<file path="config.mk">
export PLATFORM = ihp-sg13g2
export DESIGN_NAME = instr_fetch_seq
export DESIGN_NICKNAME = d
export VERILOG_FILES = /design/src/rtl/instr_fetch_seq.sv
export SDC_FILE = /design/constraint.sdc
export NUM_CORES = 1
export LEC_CHECK = 0
export BUFFER_PORTS_ARGS = -buffer_cell sg13g2_buf_2
export CAP_MARGIN = 20
export CORE_MARGIN = 22
export CORE_UTILIZATION = 35
export CTS_CLUSTER_SIZE = 7
export DETAILED_ROUTE_END_ITERATION = 12
export PLACE_DENSITY_LB_ADDON = 0.15
export SETUP_SLACK_MARGIN = 0.02
export SLEW_MARGIN = 20
export SYNTH_ARGS = -nofsm -noshare
export SYNTH_HDL_FRONTEND = slang
export SYNTH_SLANG_ARGS = --single-unit
</file>
<file path="constraint.sdc">
create_clock -name clk -period 1.3 [get_ports clk]
set_clock_uncertainty 0.1 [all_clocks]
set_input_delay 0.26 -clock clk [delete_from_list [all_inputs] [get_ports clk]]
set_output_delay 0.26 -clock clk [all_outputs]
set_load 0.01 [all_outputs]
</file>
<file path="src/rtl/instr_fetch_seq.sv">
// -----------------------------------------------------------------------------
// instr_fetch_seq
//   Sequential instruction fetch unit. Reads INSTR_BYTES consecutive bytes from
//   a synchronous instruction ROM (one-cycle read latency), assembles them into
//   one wide word (first byte in the MSBs) and offers it to the decoder with a
//   valid/ready handshake. Keeps a program counter, accepts jumps, stops on a
//   HALT opcode and flags (sticky) any fetch that would run past the ROM end.
//
// Ports
//   clk          rising-edge clock
//   rst_n        asynchronous active-low reset
//   start        pulse: leave IDLE/HALTED and fetch at the current PC
//   jmp_valid    load PC with jmp_addr, aborting any fetch (highest priority)
//   jmp_addr     jump target byte address
//   rom_cs       ROM read enable
//   rom_addr     ROM byte address
//   rom_data     ROM read data, valid the cycle after rom_cs/rom_addr
//   instr        assembled instruction, byte at instr_pc in the MSBs
//   instr_pc     address of the first byte of instr
//   instr_valid  instr/instr_pc valid
//   instr_ready  decoder accepts instr
//   halted       HALT instruction fetched and delivered
//   err          sticky: an instruction would run past the ROM end
// -----------------------------------------------------------------------------
module instr_fetch_seq #(
  parameter int         ADDR_W      = 6,
  parameter int         DATA_W      = 8,
  parameter int         INSTR_BYTES = 3,
  parameter logic [3:0] HALT_OP     = 4'b1111,
  parameter int         RESET_PC    = 0
) (
  input  logic                          clk,
  input  logic                          rst_n,
  input  logic                          start,
  input  logic                          jmp_valid,
  input  logic [ADDR_W-1:0]             jmp_addr,
  output logic                          rom_cs,
  output logic [ADDR_W-1:0]             rom_addr,
  input  logic [DATA_W-1:0]             rom_data,
  output logic [INSTR_BYTES*DATA_W-1:0] instr,
  output logic [ADDR_W-1:0]             instr_pc,
  output logic                          instr_valid,
  input  logic                          instr_ready,
  output logic                          halted,
  output logic                          err
);

  localparam int INSTR_W = INSTR_BYTES * DATA_W;
  // PC carries one extra bit so "one past the last byte" is representable
  // (e.g. after a HALT in the final slot) and never silently wraps to 0.
  localparam int PC_W    = ADDR_W + 1;
  localparam int SUM_W   = ADDR_W + 2;
  localparam int CNT_W   = $clog2(INSTR_BYTES + 1);

  typedef enum logic [2:0] {
    IDLE   = 3'd0,
    FETCH  = 3'd1,
    DRAIN  = 3'd2,
    VALID  = 3'd3,
    HALTED = 3'd4,
    ERROR  = 3'd5
  } state_t;

  // True when a whole instruction starting at pc lies inside the ROM.
  function automatic logic fits(input logic [PC_W-1:0] pc);
    logic [SUM_W-1:0] end_s;
    end_s = SUM_W'(pc) + SUM_W'(INSTR_BYTES);
    return (end_s <= (SUM_W'(1) << ADDR_W));
  endfunction

  state_t               state_r, state_s;
  logic [PC_W-1:0]      pc_r, pc_s;
  logic [CNT_W-1:0]     cnt_r, cnt_s;
  logic [INSTR_W-1:0]   buf_r, buf_s;
  logic                 rom_cs_r, rom_cs_s;
  logic [ADDR_W-1:0]    rom_addr_r, rom_addr_s;
  logic [INSTR_W-1:0]   instr_r, instr_s;
  logic [ADDR_W-1:0]    instr_pc_r, instr_pc_s;
  logic                 instr_valid_r, instr_valid_s;
  logic                 halted_r, halted_s;
  logic                 err_r, err_s;

  logic [PC_W-1:0]      pc_inc_s;
  logic [PC_W-1:0]      jmp_pc_s;
  logic                 is_halt_s;

  assign pc_inc_s  = pc_r + PC_W'(INSTR_BYTES);
  assign jmp_pc_s  = {1'b0, jmp_addr};
  assign is_halt_s = (instr_r[INSTR_W-1 -: 4] == HALT_OP);

  // Next-state and next-value logic for the whole fetch sequencer.
  always_comb begin
    state_s       = state_r;
    pc_s          = pc_r;
    cnt_s         = cnt_r;
    buf_s         = buf_r;
    rom_cs_s      = 1'b0;
    rom_addr_s    = rom_addr_r;
    instr_s       = instr_r;
    instr_pc_s    = instr_pc_r;
    instr_valid_s = instr_valid_r;
    halted_s      = halted_r;
    err_s         = err_r;

    if (jmp_valid) begin
      // A jump discards any partial or unaccepted instruction; the stale byte
      // still arriving from the ROM lands while cnt is 0 and is not captured.
      pc_s          = jmp_pc_s;
      cnt_s         = {CNT_W{1'b0}};
      buf_s         = {INSTR_W{1'b0}};
      instr_valid_s = 1'b0;
      case (state_r)
        FETCH, DRAIN, VALID: begin
          if (fits(jmp_pc_s)) begin
            state_s    = FETCH;
            rom_cs_s   = 1'b1;
            rom_addr_s = jmp_addr;
          end else begin
            state_s = ERROR;
            err_s   = 1'b1;
          end
        end
        HALTED: begin
          state_s = HALTED;
        end
        IDLE, ERROR: begin
          state_s = IDLE;
          err_s   = 1'b0;
        end
        default: begin
          state_s = IDLE;
          err_s   = 1'b0;
        end
      endcase
    end else begin
      case (state_r)
        IDLE, HALTED: begin
          if (start) begin
            halted_s = 1'b0;
            cnt_s    = {CNT_W{1'b0}};
            if (fits(pc_r)) begin
              state_s    = FETCH;
              rom_cs_s   = 1'b1;
              rom_addr_s = pc_r[ADDR_W-1:0];
            end else begin
              state_s = ERROR;
              err_s   = 1'b1;
            end
          end else begin
            state_s = state_r;
          end
        end
        FETCH: begin
          // Data for the address issued at cnt-1 is on rom_data now.
          if (cnt_r != {CNT_W{1'b0}}) begin
            buf_s = {buf_r[INSTR_W-DATA_W-1:0], rom_data};
          end else begin
            buf_s = buf_r;
          end
          if (cnt_r == CNT_W'(INSTR_BYTES - 1)) begin
            state_s = DRAIN;
          end else begin
            cnt_s      = cnt_r + CNT_W'(1);
            rom_cs_s   = 1'b1;
            rom_addr_s = rom_addr_r + ADDR_W'(1);
          end
        end
        DRAIN: begin
          instr_s       = {buf_r[INSTR_W-DATA_W-1:0], rom_data};
          instr_pc_s    = pc_r[ADDR_W-1:0];
          instr_valid_s = 1'b1;
          state_s       = VALID;
        end
        VALID: begin
          if (instr_ready) begin
            instr_valid_s = 1'b0;
            pc_s          = pc_inc_s;
            cnt_s         = {CNT_W{1'b0}};
            if (is_halt_s) begin
              state_s  = HALTED;
              halted_s = 1'b1;
            end else if (fits(pc_inc_s)) begin
              state_s    = FETCH;
              rom_cs_s   = 1'b1;
              rom_addr_s = pc_inc_s[ADDR_W-1:0];
            end else begin
              state_s = ERROR;
              err_s   = 1'b1;
            end
          end else begin
            state_s = VALID;
          end
        end
        ERROR: begin
          state_s = ERROR;
          err_s   = 1'b1;
        end
        default: begin
          state_s = IDLE;
        end
      endcase
    end
  end

  // FSM state register.
  always_ff @(posedge clk or negedge rst_n) begin
    if (!rst_n) begin
      state_r <= IDLE;
    end else begin
      state_r <= state_s;
    end
  end

  // Datapath and registered output state.
  always_ff @(posedge clk or negedge rst_n) begin
    if (!rst_n) begin
      pc_r          <= PC_W'(RESET_PC);
      cnt_r         <= {CNT_W{1'b0}};
      buf_r         <= {INSTR_W{1'b0}};
      rom_cs_r      <= 1'b0;
      rom_addr_r    <= {ADDR_W{1'b0}};
      instr_r       <= {INSTR_W{1'b0}};
      instr_pc_r    <= {ADDR_W{1'b0}};
      instr_valid_r <= 1'b0;
      halted_r      <= 1'b0;
      err_r         <= 1'b0;
    end else begin
      pc_r          <= pc_s;
      cnt_r         <= cnt_s;
      buf_r         <= buf_s;
      rom_cs_r      <= rom_cs_s;
      rom_addr_r    <= rom_addr_s;
      instr_r       <= instr_s;
      instr_pc_r    <= instr_pc_s;
      instr_valid_r <= instr_valid_s;
      halted_r      <= halted_s;
      err_r         <= err_s;
    end
  end

  assign rom_cs      = rom_cs_r;
  assign rom_addr    = rom_addr_r;
  assign instr       = instr_r;
  assign instr_pc    = instr_pc_r;
  assign instr_valid = instr_valid_r;
  assign halted      = halted_r;
  assign err         = err_r;

endmodule

</file>
[Word level (Yosys, flattened, before mapping)]
Index checks and enable logic that the tools add are counted.
W data, S select, Z words.
Cells by class
  reduce and logical (&&, ||, !) cells: 21
  add/subtract/negate cells: 6
  bitwise gates (word level): 1
  mux-type cells: 57
  $lt $le $gt $ge: 3
  equal/unequal tests: 23
Operators by type and width (count)
  $mux W6: 9
  $mux W16: 3
  $ne A3 B3 Y1 const B: 10
  $mux W3: 8
  $mux W1: 21
  $mux W7: 3
  $pmux W6 S3: 1
  $add A7 B2 Y8 const B: 2
  $le A8 B7 Y1 const B: 2
  $pmux W3 S5: 1
  $reduce_bool A2 Y1: 6
  $reduce_and A2 Y1: 5
  $reduce_and A9 Y1: 1
  $mux W2: 4
  $ne A2 B2 Y1 const B: 4
  $reduce_and A8 Y1: 1
  $reduce_bool A4 Y1: 2
  $add A6 B2 Y7 const B: 1
  $add A7 B2 Y7 const B: 1
  $le A7 B7 Y1 const B: 1
  $add A6 B1 Y6 const B: 1
  $eq A3 B2 Y1 const B: 2
  $eq A3 B3 Y1 const B: 2
  $pmux W1 S2: 3
  other kinds (15): 17
Word-level totals
  word-level logic and storage cells: 122
  output and inout port bits: 40
  input bits: 19
  flip-flop bits (word level): 68

[Depth between registers and ports, before layout]
Gate-level depths: netlist of run 1.
  depth in word-level cells: 8
  depth in mapped cells: 8
  mapped depth without buffers: 6

[Least setup slack after synthesis of run 1]
Ideal clock, no wire load.
  kind: register -> register
  start: reg pc_r[5]
  end: reg rom_addr_r[4] (netlist: rom_addr[4])
  arrival: 0.991 ns
  buffers on the path: 1
  required time: 1.076 ns
  cell stages (with the launch flop): 8
  setup slack: 0.085 ns
  period minus slack after synthesis: 1.215 ns
  setup time: 0.124 ns
  path through: dfrbpq_1 > nand2_1 > nor3_2 > a221oi_1 > or4_1 > buf_4 > nor4_2 > a21oi_1
Between the ends
  cells in the longest elaborated chain, start to end: 5
  elaborated cells on any way between the ends: 8
  those cells by class: add/sub: 3; order compare: 2; eq/ne: 2; reduce/logical: 1
Ends and longest elaborated chain
  start, declared: RTL line 72  | logic [PC_W-1:0] pc_r, pc_s;
  start signal, assigned: RTL line 217  | pc_r <= PC_W'(RESET_PC);
  start signal, assigned: RTL line 228  | pc_r <= pc_s;
  $add A7 B2 Y7: RTL line 87  | assign pc_inc_s = pc_r + PC_W'(INSTR_BYTES);
  $add A7 B2 Y8: RTL line 67  | end_s = SUM_W'(pc) + SUM_W'(INSTR_BYTES);
  $le A8 B7 Y1: RTL line 68  | return (end_s <= (SUM_W'(1) << ADDR_W));
  $ne A3 B3 Y1 (no line)
  $reduce_and A9 Y1 (no line) (*)
  end signal, assigned: RTL line 221  | rom_addr_r <= {ADDR_W{1'b0}};
  end signal, assigned: RTL line 232  | rom_addr_r <= rom_addr_s;
  end, declared: RTL line 76  | logic [ADDR_W-1:0] rom_addr_r, rom_addr_s;
Every way passes the cells marked *; elsewhere a longest branch is shown, timed or not.
A chain may end at the register's enable or synchronous reset.

[Worst setup path after layout of run 1]
  start: reg pc_r[5]
  end: reg rom_addr_r[2] (netlist: rom_addr[2])
The elaborated chain is that of the path after synthesis.

==> impl_results.md, run 1 <==
- Worst EP required: ~1.4 ns
- Max frequency: approximately 770 MHz
- Critical Path Source Type: register
- Arrival @ worst endpoint: 1.41 ns
- Post-DP HPWL: between 10 and 15 mm
- Max-fanout violation count: 1
- CTS sink cnt: 68
- Min Tclk post-route: 1.30 ns
- CP delay by family, top: simple AND/OR/NAND/NOR gates
- Area occupied by multi-input gates: 2510 um^2
- Reg2reg path depth: 6
- Pin count of the biggest net entering global routing: 17
- Commonest non-fill, non-tap cell in the layout: buf_1
- Mean post-synth cell area: roughly 19 um^2
- Syn Std Cell Area: just over 6000 um^2
- Seq cells post-synth: 68
- Metal4 wire len: ~120 um
- ANT cells: 0
- Die width: ~180 um
- CTS tree: done
- Crit end category: register
- Commonest non-fill, non-tap cells in the layout: 72 x buf_1, 67 x buf_2, 61 x dfrbpq_1
- Worst hold path depth: 3
- Routed vias/inst: roughly 5.8
- Layout area overhead: 27.7%
- Leakage Power: roughly 610 nW
- Outcome: finished, violations left
- Vias in the first global route: ~3200
- Compound-Gate Fraction of Synth Area: around an eighth
- DRC: 0
- Tap cells: 0
- Combinational family with the most area after synthesis: simple AND/OR/NAND/NOR gates
- Fill cell count: roughly 1000
- Total grt overflow: 0
- Post-synthesis cell count: between 300 and 400
- Final GP Congestion: 0.512
- Ports: 59
- Post-Route WL: between 10 and 15 mm
- Uppermost layer routed: Metal4
- Share of cells above drive strength 1: between 20% and 30%
- Max rail drop VDD: around 10000 uV
- Cells along the critical path: and3_2 > nand2b_1 > a221oi_1 > or4_1 > buf_1 > mux2_1
- Via count: 2847
- PwrDens: roughly 950 nW/um^2
- WP buf/inv: 1
- Pre-CTS setup slack: -0.0851 ns
- DR iter-0 viols: 94
- Initial Util: 36.2%
- GRT Total Usage: under 10%
- Port bufs: 58
- XOR/XNOR share of the synthesized area: under 10%
- First-pass GRT wire length: 20.3 mm
- Die Span Y: between 150 and 200 um
- Final Hold Fails: 0
- Yosys Warn Count: 1
- Final Instance Area: 7870 um^2
- Post-synth cell types: 33
- Total CTS buffers: 17
- Clock buffer depth: 2
- Root buf cell: buf_4
- Fin. max-slew vios: 0
- Sequential share of the synthesized area: 54.1%
- Reg area: between 3000 and 4000 um^2
- Initial antenna violation count: 0
- CP peak stage delay: about 0.22 ns
- Remaining antenna violation count: 0
- Synthesized net count: roughly 350
- Fraction of synthesized area in multiplexers: a little over a tenth
- Final setup vio count: 0
- Clk slew on worst S/H paths: approximately 0.040 ns
- Period utilization: around 100%
- Setup TNS: 0 ns
- Routed Metal3 length: ~5.9 mm
- Final-stage net count: about 500
- Wire length on Metal2: ~6.6 mm
- Max cap viols: 0
- Post-Place Cells: 460
- Per-cell routed wire length: between 20 and 30 um
- Crit Path Max Fanout: 6
- Crit path kind: reg2reg
- Crit path depth: 6
- CP max stage cell: or4_1
- Clock Latency Late Sink: about 0.33 ns
- RSZ-0062 raised after global routing: true
- Slew HR: roughly nine tenths
- Failing checks: fanout limit
- Area fraction in and, or, nand and nor cells after synthesis: around 15%
- Site Rows: 34
- HP Class: in2reg
- Initial DRT Pass Iterations: 4
- Total die area: between 30000 and 40000 um^2
- Final Worst Setup Slack: between 0.002 and 0.003 ns
- Dpl cell area: 7280 um^2
- H-tree depth: 4
- Least-Margin Pin Slew: about 0.24 ns
- Core box area: 17000 um^2
- Fin cells: 495
==> where the power goes <==
group	switching [W]	internal (W)
combinational	0.000984	0.00106
sequential	0.000251	0.00361
clock	0.000615	0.000954
total	0.00185	0.00562
==> tightest hold or removal path, cell delays in order <==
cell and delay [ns]:
buf_2 0.06, a22oi_1 0.07, inv_1 0.03
==> synthesized netlist by cell type <==
cell	instances	area, um^2
nand2b_1	9	81.6
and4_1	3	43.5
and2_1	8	72.6
o21ai_1	20	181
inv_1	26	142
a221oi_1	9	131
or2_1	3	27.2
nor3_1	5	45.4
buf_2	3	27.2
nand2_2	2	21.8
nand3_1	6	54.4
nor2b_1	8	72.6
and3_1	4	50.8
nor4_1	1	10.9
nand4_1	1	10.9
a21oi_1	19	172
nand2_1	19	138
nor2_2	4	43.5
nor3_2	1	16.3
or4_1	1	14.5
a21o_1	2	25.4
buf_8	4	94.3
buf_4	2	29.0
nor4_2	1	21.8
nor2_1	21	152
a22oi_1	22	239
mux2_1	37	671
buf_1	9	65.3
dfrbpq_1	68	3330
xor2_1	6	87.1
xnor2_1	4	58.1
nor2b_2	1	12.7
nand2b_2	1	14.5
==> final cells by class <==
| class | count | share of cell area (%) |
|---|---|---|
| sequential | 68 | 42.5 |
| inverter | 26 | 1.80 |
| timing repair buffer | 154 | 18.0 |
| clock buffer | 17 | 4.98 |
| clock inverter | 12 | 0.830 |
| multi-input combinational | 218 | 31.9 |
==> final timing paths <==
kind                             startpoint     endpoint  slack [ns]
worst max register to register      pc_r[5]  rom_addr[2]       0.003
worst min-delay path            rom_data[2]     buf_r[2]        0.03
worst max-delay path                pc_r[5]  rom_addr[2]       0.003
min in group asynchronous             rst_n   state_r[0]        0.17
worst min register to register       halted       halted        0.19
max in group asynchronous             rst_n  instr_pc[1]        0.72
==> cell families (layout without fill, tap and decap cells) <==
group,count (synthesis),after routing
mux,37,37
simple gates,99,99
compound gates,72,72
flops,68,68
buf+inv,44,209
xor+xnor,10,10
==> through the flow <==
| step | power (W) | hold WS [ns] | util, % |
|---|---|---|---|
| 3_5_place_dp | 0.00587 | 0.187 | 42.7 |
| 4_1_cts | 0.00748 | 0.00258 | 45.6 |
| 5_1_grt | 0.00788 | 0.00230 | 46.2 |
| 2_1_floorplan | 0.00503 | 0.178 | - |
| 6_report | 0.00747 | 0.0253 | 46.2 |
| 3_3_place_gp | 0.00587 | 0.178 | 42.7 |
==> per-layer routing <==
| layer | GRT usage [%] | up-vias |
|---|---|---|
| Metal1 | - | 1534 |
| Metal5 | 0 | - |
| Metal3 | 9.86 | 19 |
| Metal4 | 0 | 0 |
| Metal2 | 13.5 | 1294 |
==> timing repair <==
| item | 4_1_cts | 5_1_grt |
|---|---|---|
| setup buffers | 0 | 5 |
| endpoints found under the setup margin | 8 | 50 |
| resized for setup | 2 | 19 |
| pin swaps | 1 | 7 |
| hold buffers | 1 | 0 |
| endpoints found under the hold margin | 1 | 0 |
==> sequential cells by signal, indices dropped and copies added, names as in the netlist <==
signal / count
buf_r: 16
cnt_r: 2
err: 1
halted: 1
instr: 24
instr_pc: 6
instr_valid: 1
pc_r: 7
rom_addr: 6
rom_cs: 1
state_r: 3
Note: power is estimated with default switching activity, not from simulation.
==> inputs of run 2 (changes only) <==
--- a/config.mk
+++ b/config.mk
@@ -7,12 +7,13 @@
 export LEC_CHECK = 0
 export BUFFER_PORTS_ARGS = -buffer_cell sg13g2_buf_2
 export CAP_MARGIN = 20
-export CORE_MARGIN = 22
 export CORE_UTILIZATION = 35
+export CTS_BUF_LIST = sg13g2_buf_16
 export CTS_CLUSTER_SIZE = 7
 export DETAILED_ROUTE_END_ITERATION = 12
 export PLACE_DENSITY_LB_ADDON = 0.15
 export SETUP_SLACK_MARGIN = 0.02
+export SKIP_CTS_REPAIR_TIMING = 1
 export SLEW_MARGIN = 20
 export SYNTH_ARGS = -nofsm -noshare
 export SYNTH_HDL_FRONTEND = slang
==> run 2 against run 1 <==
Compared with the run above:
- the run still ends with fanout limit unresolved
- final cell count down 0.20%
- core utilization is 2.1 points higher
- sequential share of layout area down 1.6 points
- maximum frequency rose by 0.43%
- via count up 0.18%
- non-clock buffer count down 1
- global-route usage up 0.79 points
- count of clock-buffer cells in the layout did not move
- design area grew 4.1%
- critical path type unchanged
- largest power group unchanged
- highest routed layer is now Metal5
==> impl_results.md, run 2 (same netlist as run 1, synthesis figures left out) <==
- Outcome: finished, violations left (unchanged)
- Failing checks: fanout limit (unchanged)
- Routed Metal3 length: 5.85 mm (was 5.94 mm)
- Post-Route WL: 12.8 mm (was 12.7 mm)
- Crit path kind: reg2reg (unchanged)
- Final Instance Area: 8180 um^2 (was 7870 um^2)
- Metal4 wire len: 78 um (was 117 um)
- Worst EP required: 1.29 ns (was 1.42 ns)
- Slew HR: 90.3% (was 90.6%)
- CTS sink cnt: 68 (unchanged)
- Initial Util: 36.3% (was 36.2%)
- CP delay by family, top: simple AND/OR/NAND/NOR gates (unchanged)
- Final GP Congestion: 0.482 (was 0.512)
- Total die area: 28100 um^2 (was 31200 um^2)
- Hold EP: buf_r[3] (was buf_r[2])
- GRT Total Usage: 6.53% (was 5.75%)
- Hold Slack: 0.151 ns (was 0.0253 ns)
- Dpl cell area: 7250 um^2 (was 7280 um^2)
- Critical Path Source Type: register (unchanged)
- CTS tree: done (unchanged)
- PwrDens: 1050 nW/um^2 (was 950 nW/um^2)
- Clk slew on worst S/H paths: 0.02 ns (was 0.04 ns)
- Uppermost layer routed: Metal5 (was Metal4)
- Max reg flops: 24 (unchanged)
- Vias in the first global route: 3191 (was 3155)
- Worst hold path depth: 3 (unchanged)
- Die Span Y: 168 um (was 177 um)
- Crit Path Max Fanout: 6 (unchanged)
- Port bufs: 58 (unchanged)
- Initial antenna violation count: 0 (unchanged)
- RSZ-0062 raised after global routing: true (unchanged)
- Max cap viols: 0 (unchanged)
- Root buf cell: buf_16 (was buf_4)
- DRC: 0 (unchanged)
- Reg2reg path depth: 6 (unchanged)
- Clock Latency Late Sink: 0.21 ns (was 0.33 ns)
- Share of cells above drive strength 1: 25.3% (was 25.1%)
- Pin count of the biggest net entering global routing: 17 (unchanged)
- Clock buffer depth: 2 (unchanged)
- Max frequency: 774 MHz (was 771 MHz)
- Fin. max-slew vios: 0 (unchanged)
- Final-stage net count: 503 (was 504)
- Least-Margin Pin Slew: 0.242 ns (was 0.236 ns)
- Initial DRT Pass Iterations: 4 (unchanged)
- Arrival @ worst endpoint: 1.28 ns (was 1.41 ns)
- Cells along the critical path: and4_2 > nor2b_1 > a221oi_1 > or4_1 > buf_2 > mux2_1 (was and3_2 > nand2b_1 > a221oi_1 > or4_1 > buf_1 > mux2_1)
- First-pass GRT wire length: 20.8 mm (was 20.3 mm)
- Final setup vio count: 0 (unchanged)
- Core box area: 17000 um^2 (about the same)
- Routed vias/inst: 5.77 (was 5.75)
- Max rail drop VDD: 10200 uV (about the same)
- Setup TNS: 0 ns (unchanged)
- Ports: 59 (unchanged)
- Commonest non-fill, non-tap cells in the layout: 71 x buf_2, 71 x buf_1, 59 x dfrbpq_1 (was 72 x buf_1, 67 x buf_2, 61 x dfrbpq_1)
- Wire length on Metal2: 6.80 mm (was 6.61 mm)
- Site Rows: 34 (unchanged)
- WP buf/inv: 1 (unchanged)
- Total CTS buffers: 17 (unchanged)
- CP peak stage delay: 0.22 ns (about the same)
- Max-fanout violation count: 1 (unchanged)
- Min Tclk post-route: 1.29 ns (was 1.30 ns)
- H-tree depth: 4 (unchanged)
- Final Hold Fails: 0 (unchanged)
- Per-cell routed wire length: 25.8 um (was 25.6 um)
- R2R setup slack: 0.008 ns (was 0.003 ns)
- HP Class: in2reg (unchanged)
- CP max stage cell: and4_2 (was or4_1)
- Die width: 168 um (was 177 um)
- DR iter-0 viols: 119 (was 94)
- Crit end category: register (unchanged)
- Overall power: 0.00858 W (was 0.00747 W)
- Leakage Power: 607 nW (was 614 nW)
- Via count: 2852 (was 2847)
- Tap cells: 0 (unchanged)
- Hold path start: rom_data[3] (was rom_data[2])
- R2r endpoint: rom_addr[2] (unchanged)
- ANT cells: 0 (unchanged)
- Period utilization: 99.4% (was 99.8%)
- Remaining antenna violation count: 0 (unchanged)
- Post-DP HPWL: 9.90 mm (was 10.0 mm)
- Total grt overflow: 0 (unchanged)
- R2r startpoint: instr[22] (was pc_r[5])
- Layout area overhead: 32.9% (was 27.7%)
[run 2: area by class of cell]
type,count,area (um^2)
Clock buffer,17,771
Clock inverter,12,65.3
Fill cell,988,8780
Inverter,26,142
Multi-Input combinational cell,218,2490
Sequential cell,68,3350
Timing Repair Buffer,153,1360
[run 2: power by group]
group	switching, W	internal [W]	total [W]
sequential	0.000263	0.00362	0.00388
clock	0.000765	0.00191	0.00268
combinational	0.000976	0.00105	0.00203
[run 2: per-layer routing]
| metal | vias up | GRT usage (%) |
|---|---|---|
| Metal1 | 1529 | - |
| Metal2 | 1298 | 15.9 |
| Metal3 | 23 | 10.8 |
| Metal4 | 2 | 0 |
| Metal5 | - | 0 |
[run 2: how the worst max path moves through the flow]
| stage | start | cells after the start | slack, ns | end |
|---|---|---|---|---|
| 2_1_floorplan | pc_r[5] | 7 | 0.09 | rom_addr[4] |
| 3_3_place_gp | jmp_valid | 7 | -0.1 | rom_addr[5] |
| 3_5_place_dp | jmp_valid | 9 | -0.10 | rom_addr[4] |
| 4_1_cts | state_r[0] | 8 | -0.03 | rom_addr[1] |
| 5_1_grt | state_r[2] | 8 | -0.07 | rom_addr[1] |
| 6_report | instr[22] | 6 | 0.008 | rom_addr[2] |
[run 2: worst reg2reg max path, delay by kind of cell (launching register included)]
kind	cells	stage delay, ns
simple gates	3	0.45
buf+inv	1	0.13
flops	1	0.18
compound gates	1	0.15
mux	1	0.17
[run 2: per-stage QoR]
step	utilization, %	setup WS (ns)	std cells
after floorplan	-	0.0850	330
after global placement	42.7	-0.0987	463
after detailed placement	42.7	-0.103	463
after CTS	47.7	-0.0267	492
after global routing	48.2	-0.0665	494
final	48.2	0.00837	494
==> inputs of run 3 (changes only) <==
--- a/config.mk
+++ b/config.mk
@@ -5,12 +5,12 @@
 export SDC_FILE = /design/constraint.sdc
 export NUM_CORES = 1
 export LEC_CHECK = 0
-export BUFFER_PORTS_ARGS = -buffer_cell sg13g2_buf_2
 export CAP_MARGIN = 20
 export CORE_UTILIZATION = 35
 export CTS_BUF_LIST = sg13g2_buf_16
 export CTS_CLUSTER_SIZE = 7
 export DETAILED_ROUTE_END_ITERATION = 12
+export DONT_BUFFER_PORTS = 1
 export PLACE_DENSITY_LB_ADDON = 0.15
 export SETUP_SLACK_MARGIN = 0.02
 export SKIP_CTS_REPAIR_TIMING = 1
==> run 3 against run 2 <==
Compared with the run above:
- the flow finishes with violations (fanout limit, setup timing)
- wire length barely moved
- design area down 9.4%
- setup slack lost 0.013 ns
- non-clock buffer count fell by 84
- clock power about the same
- power fell by 3.9%
- core utilization down 4.5 points
- global-route usage is 0.18 points lower
- maximum frequency shrank 0.98%
- die area unchanged
- critical path depth is the same
==> impl_results.md, run 3 (same netlist as run 1, synthesis figures left out) <==
- Max rail drop VDD: 5860 uV (was 10200 uV)
- Max-fanout violation count: 1 (unchanged)
- Crit Path Max Fanout: 6 (unchanged)
- ANT cells: 0 (unchanged)
- Layout area overhead: 20.4% (was 32.9%)
- Failing checks: fanout limit, setup timing (was fanout limit)
- Commonest non-fill, non-tap cells in the layout: 59 x dfrbpq_1, 51 x buf_1, 37 x inv_1, 37 x mux2_1, 22 x a22oi_1 (was 71 x buf_2, 71 x buf_1, 59 x dfrbpq_1)
- Post-Route WL: 12.8 mm (about the same)
- H-tree depth: 4 (unchanged)
- Clock Latency Late Sink: 0.21 ns (about the same)
- Port bufs: 0 (was 58)
- Outcome: finished, violations left (unchanged)
- DRC: 0 (unchanged)
- Wire length on Metal2: 6.73 mm (was 6.80 mm)
- Share of cells above drive strength 1: 15.1% (was 25.3%)
- Routed Metal3 length: 5.85 mm (about the same)
- Metal4 wire len: 165 um (was 78 um)
- CP peak stage delay: 0.23 ns (was 0.22 ns)
- Tap cells: 0 (unchanged)
- Commonest non-fill, non-tap cell in the layout: dfrbpq_1
- Final setup vio count: 1 (was 0)
- Critical Path Source Type: register (unchanged)
- HP Class: in2reg (unchanged)
- Per-cell routed wire length: 31.1 um (was 25.8 um)
- Die Span Y: 168 um (unchanged)
- Crit path kind: reg2reg (unchanged)
- Site Rows: 34 (unchanged)
- Die width: 168 um (unchanged)
- Cells along the critical path: and4_2 > nor2b_1 > a221oi_1 > or4_1 > buf_2 > mux2_1 (unchanged)
- Final Instance Area: 7420 um^2 (was 8180 um^2)
- Post-DP HPWL: 9.19 mm (was 9.90 mm)
- Fin cells: 410 (was 494)
- Total CTS buffers: 17 (unchanged)
- Dpl cell area: 6460 um^2 (was 7250 um^2)
- Max frequency: 767 MHz (was 774 MHz)
- Period utilization: 100% (was 99.4%)
- RSZ-0062 raised after global routing: true (unchanged)
- Worst EP required: 1.29 ns (about the same)
- Via count: 2616 (was 2852)
- Pin count of the biggest net entering global routing: 69 (was 17)
- DR iter-0 viols: 133 (was 119)
- Max reg flops: 24 (unchanged)
- Post-Place Cells: 374 (was 463)
- Core box area: 17000 um^2 (unchanged)
- Arrival @ worst endpoint: 1.30 ns (was 1.28 ns)
- Clock buffer depth: 2 (unchanged)
- Least-Margin Pin Slew: 0.194 ns (was 0.242 ns)
- Max cap viols: 0 (unchanged)
- Total grt overflow: 0 (unchanged)
- Final-stage net count: 419 (was 503)
- Setup TNS: -0.00437 ns (was 0 ns)
- Final Hold Fails: 0 (unchanged)
- Slew HR: 92.3% (was 90.3%)
- Clk slew on worst S/H paths: 0.02 ns (about the same)
- CTS sink cnt: 68 (unchanged)
- Initial Util: 36.3% (unchanged)
- WP buf/inv: 1 (unchanged)
- Fin. max-slew vios: 0 (unchanged)
- Initial DRT Pass Iterations: 6 (was 4)
- Vias in the first global route: 2747 (was 3191)
- PwrDens: 1110 nW/um^2 (was 1050 nW/um^2)
- Crit end category: register (unchanged)
- Initial antenna violation count: 0 (unchanged)
- GRT Total Usage: 6.36% (was 6.53%)
- CP delay by family, top: simple AND/OR/NAND/NOR gates (unchanged)
- Ports: 59 (unchanged)
- Root buf cell: buf_16 (unchanged)
- Final GP Congestion: 0.476 (was 0.482)
- CTS tree: done (unchanged)
- Total die area: 28100 um^2 (unchanged)
- First-pass GRT wire length: 19.6 mm (was 20.8 mm)
- Routed vias/inst: 6.38 (was 5.77)
- Leakage Power: 647 nW (was 607 nW)
- Min Tclk post-route: 1.30 ns (was 1.29 ns)
- Final Worst Setup Slack: -0.00437 ns (was 0.00837 ns)
- Remaining antenna violation count: 0 (unchanged)
- CP max stage cell: and4_2 (unchanged)
[run 3: changes by cell type in the layout (fill, tap and decap cells not counted), moves of 2 or more]
cell,previous run,this run
buf_4,6,4
buf_2,71,11
buf_8,5,2
buf_1,71,51
[run 3: final cells by class]
cell class	count	area (um^2)
clock inverter	12	65.3
clock buffer	17	771
sequential	68	3350
timing repair buffer	69	591
multi-input combinational	218	2500
inverter	26	143
fill	1004	9550
[run 3: stage by stage]
stage | total power, W | setup slack [ns] | util [%] | hold slack [ns]
finish | 0.00825 | -0.00437 | 43.7 | 0.0201
global route | 0.00862 | -0.0694 | 43.7 | 0.0129
CTS | 0.00822 | -0.0949 | 43.0 | -0.00314
detailed placement | 0.00550 | -0.0778 | 38.1 | 0.192
global placement | 0.00550 | -0.0397 | 38.1 | 0.191
floorplan | 0.00503 | 0.0850 | - | 0.178
[run 3: worst paths after layout]
| kind | start | slack [ns] | endpoint | cells after the start |
|---|---|---|---|---|
| worst max-delay path | instr[22] | -0.004 | rom_addr[2] | 6 |
| worst min-delay path | jmp_valid | 0.02 | pc_r[6] | 1 |
| worst max register to register | instr[22] | -0.004 | rom_addr[2] | 6 |
| worst min register to register | buf_r[12] | 0.20 | buf_r[12] | 2 |
| max in group asynchronous | rst_n | 0.96 | cnt_r[1] | 0 |
| min in group asynchronous | rst_n | 0.05 | instr_pc[0] | 0 |
[run 3: routing by layer]
metal   share of wire [%]  track usage, %  up-vias
Metal1                  -               -     1362
Metal2                 53            15.6     1196
Metal4                1.3               0        4
Metal5              0.086               0        -
Metal3                 46            10.4       54
[run 3: power by group]
group / total, W / internal [W] / switching [W]
combinational: 0.00153 / 0.000782 / 0.000747
sequential: 0.00403 / 0.00362 / 0.000408
clock: 0.00269 / 0.00191 / 0.000779
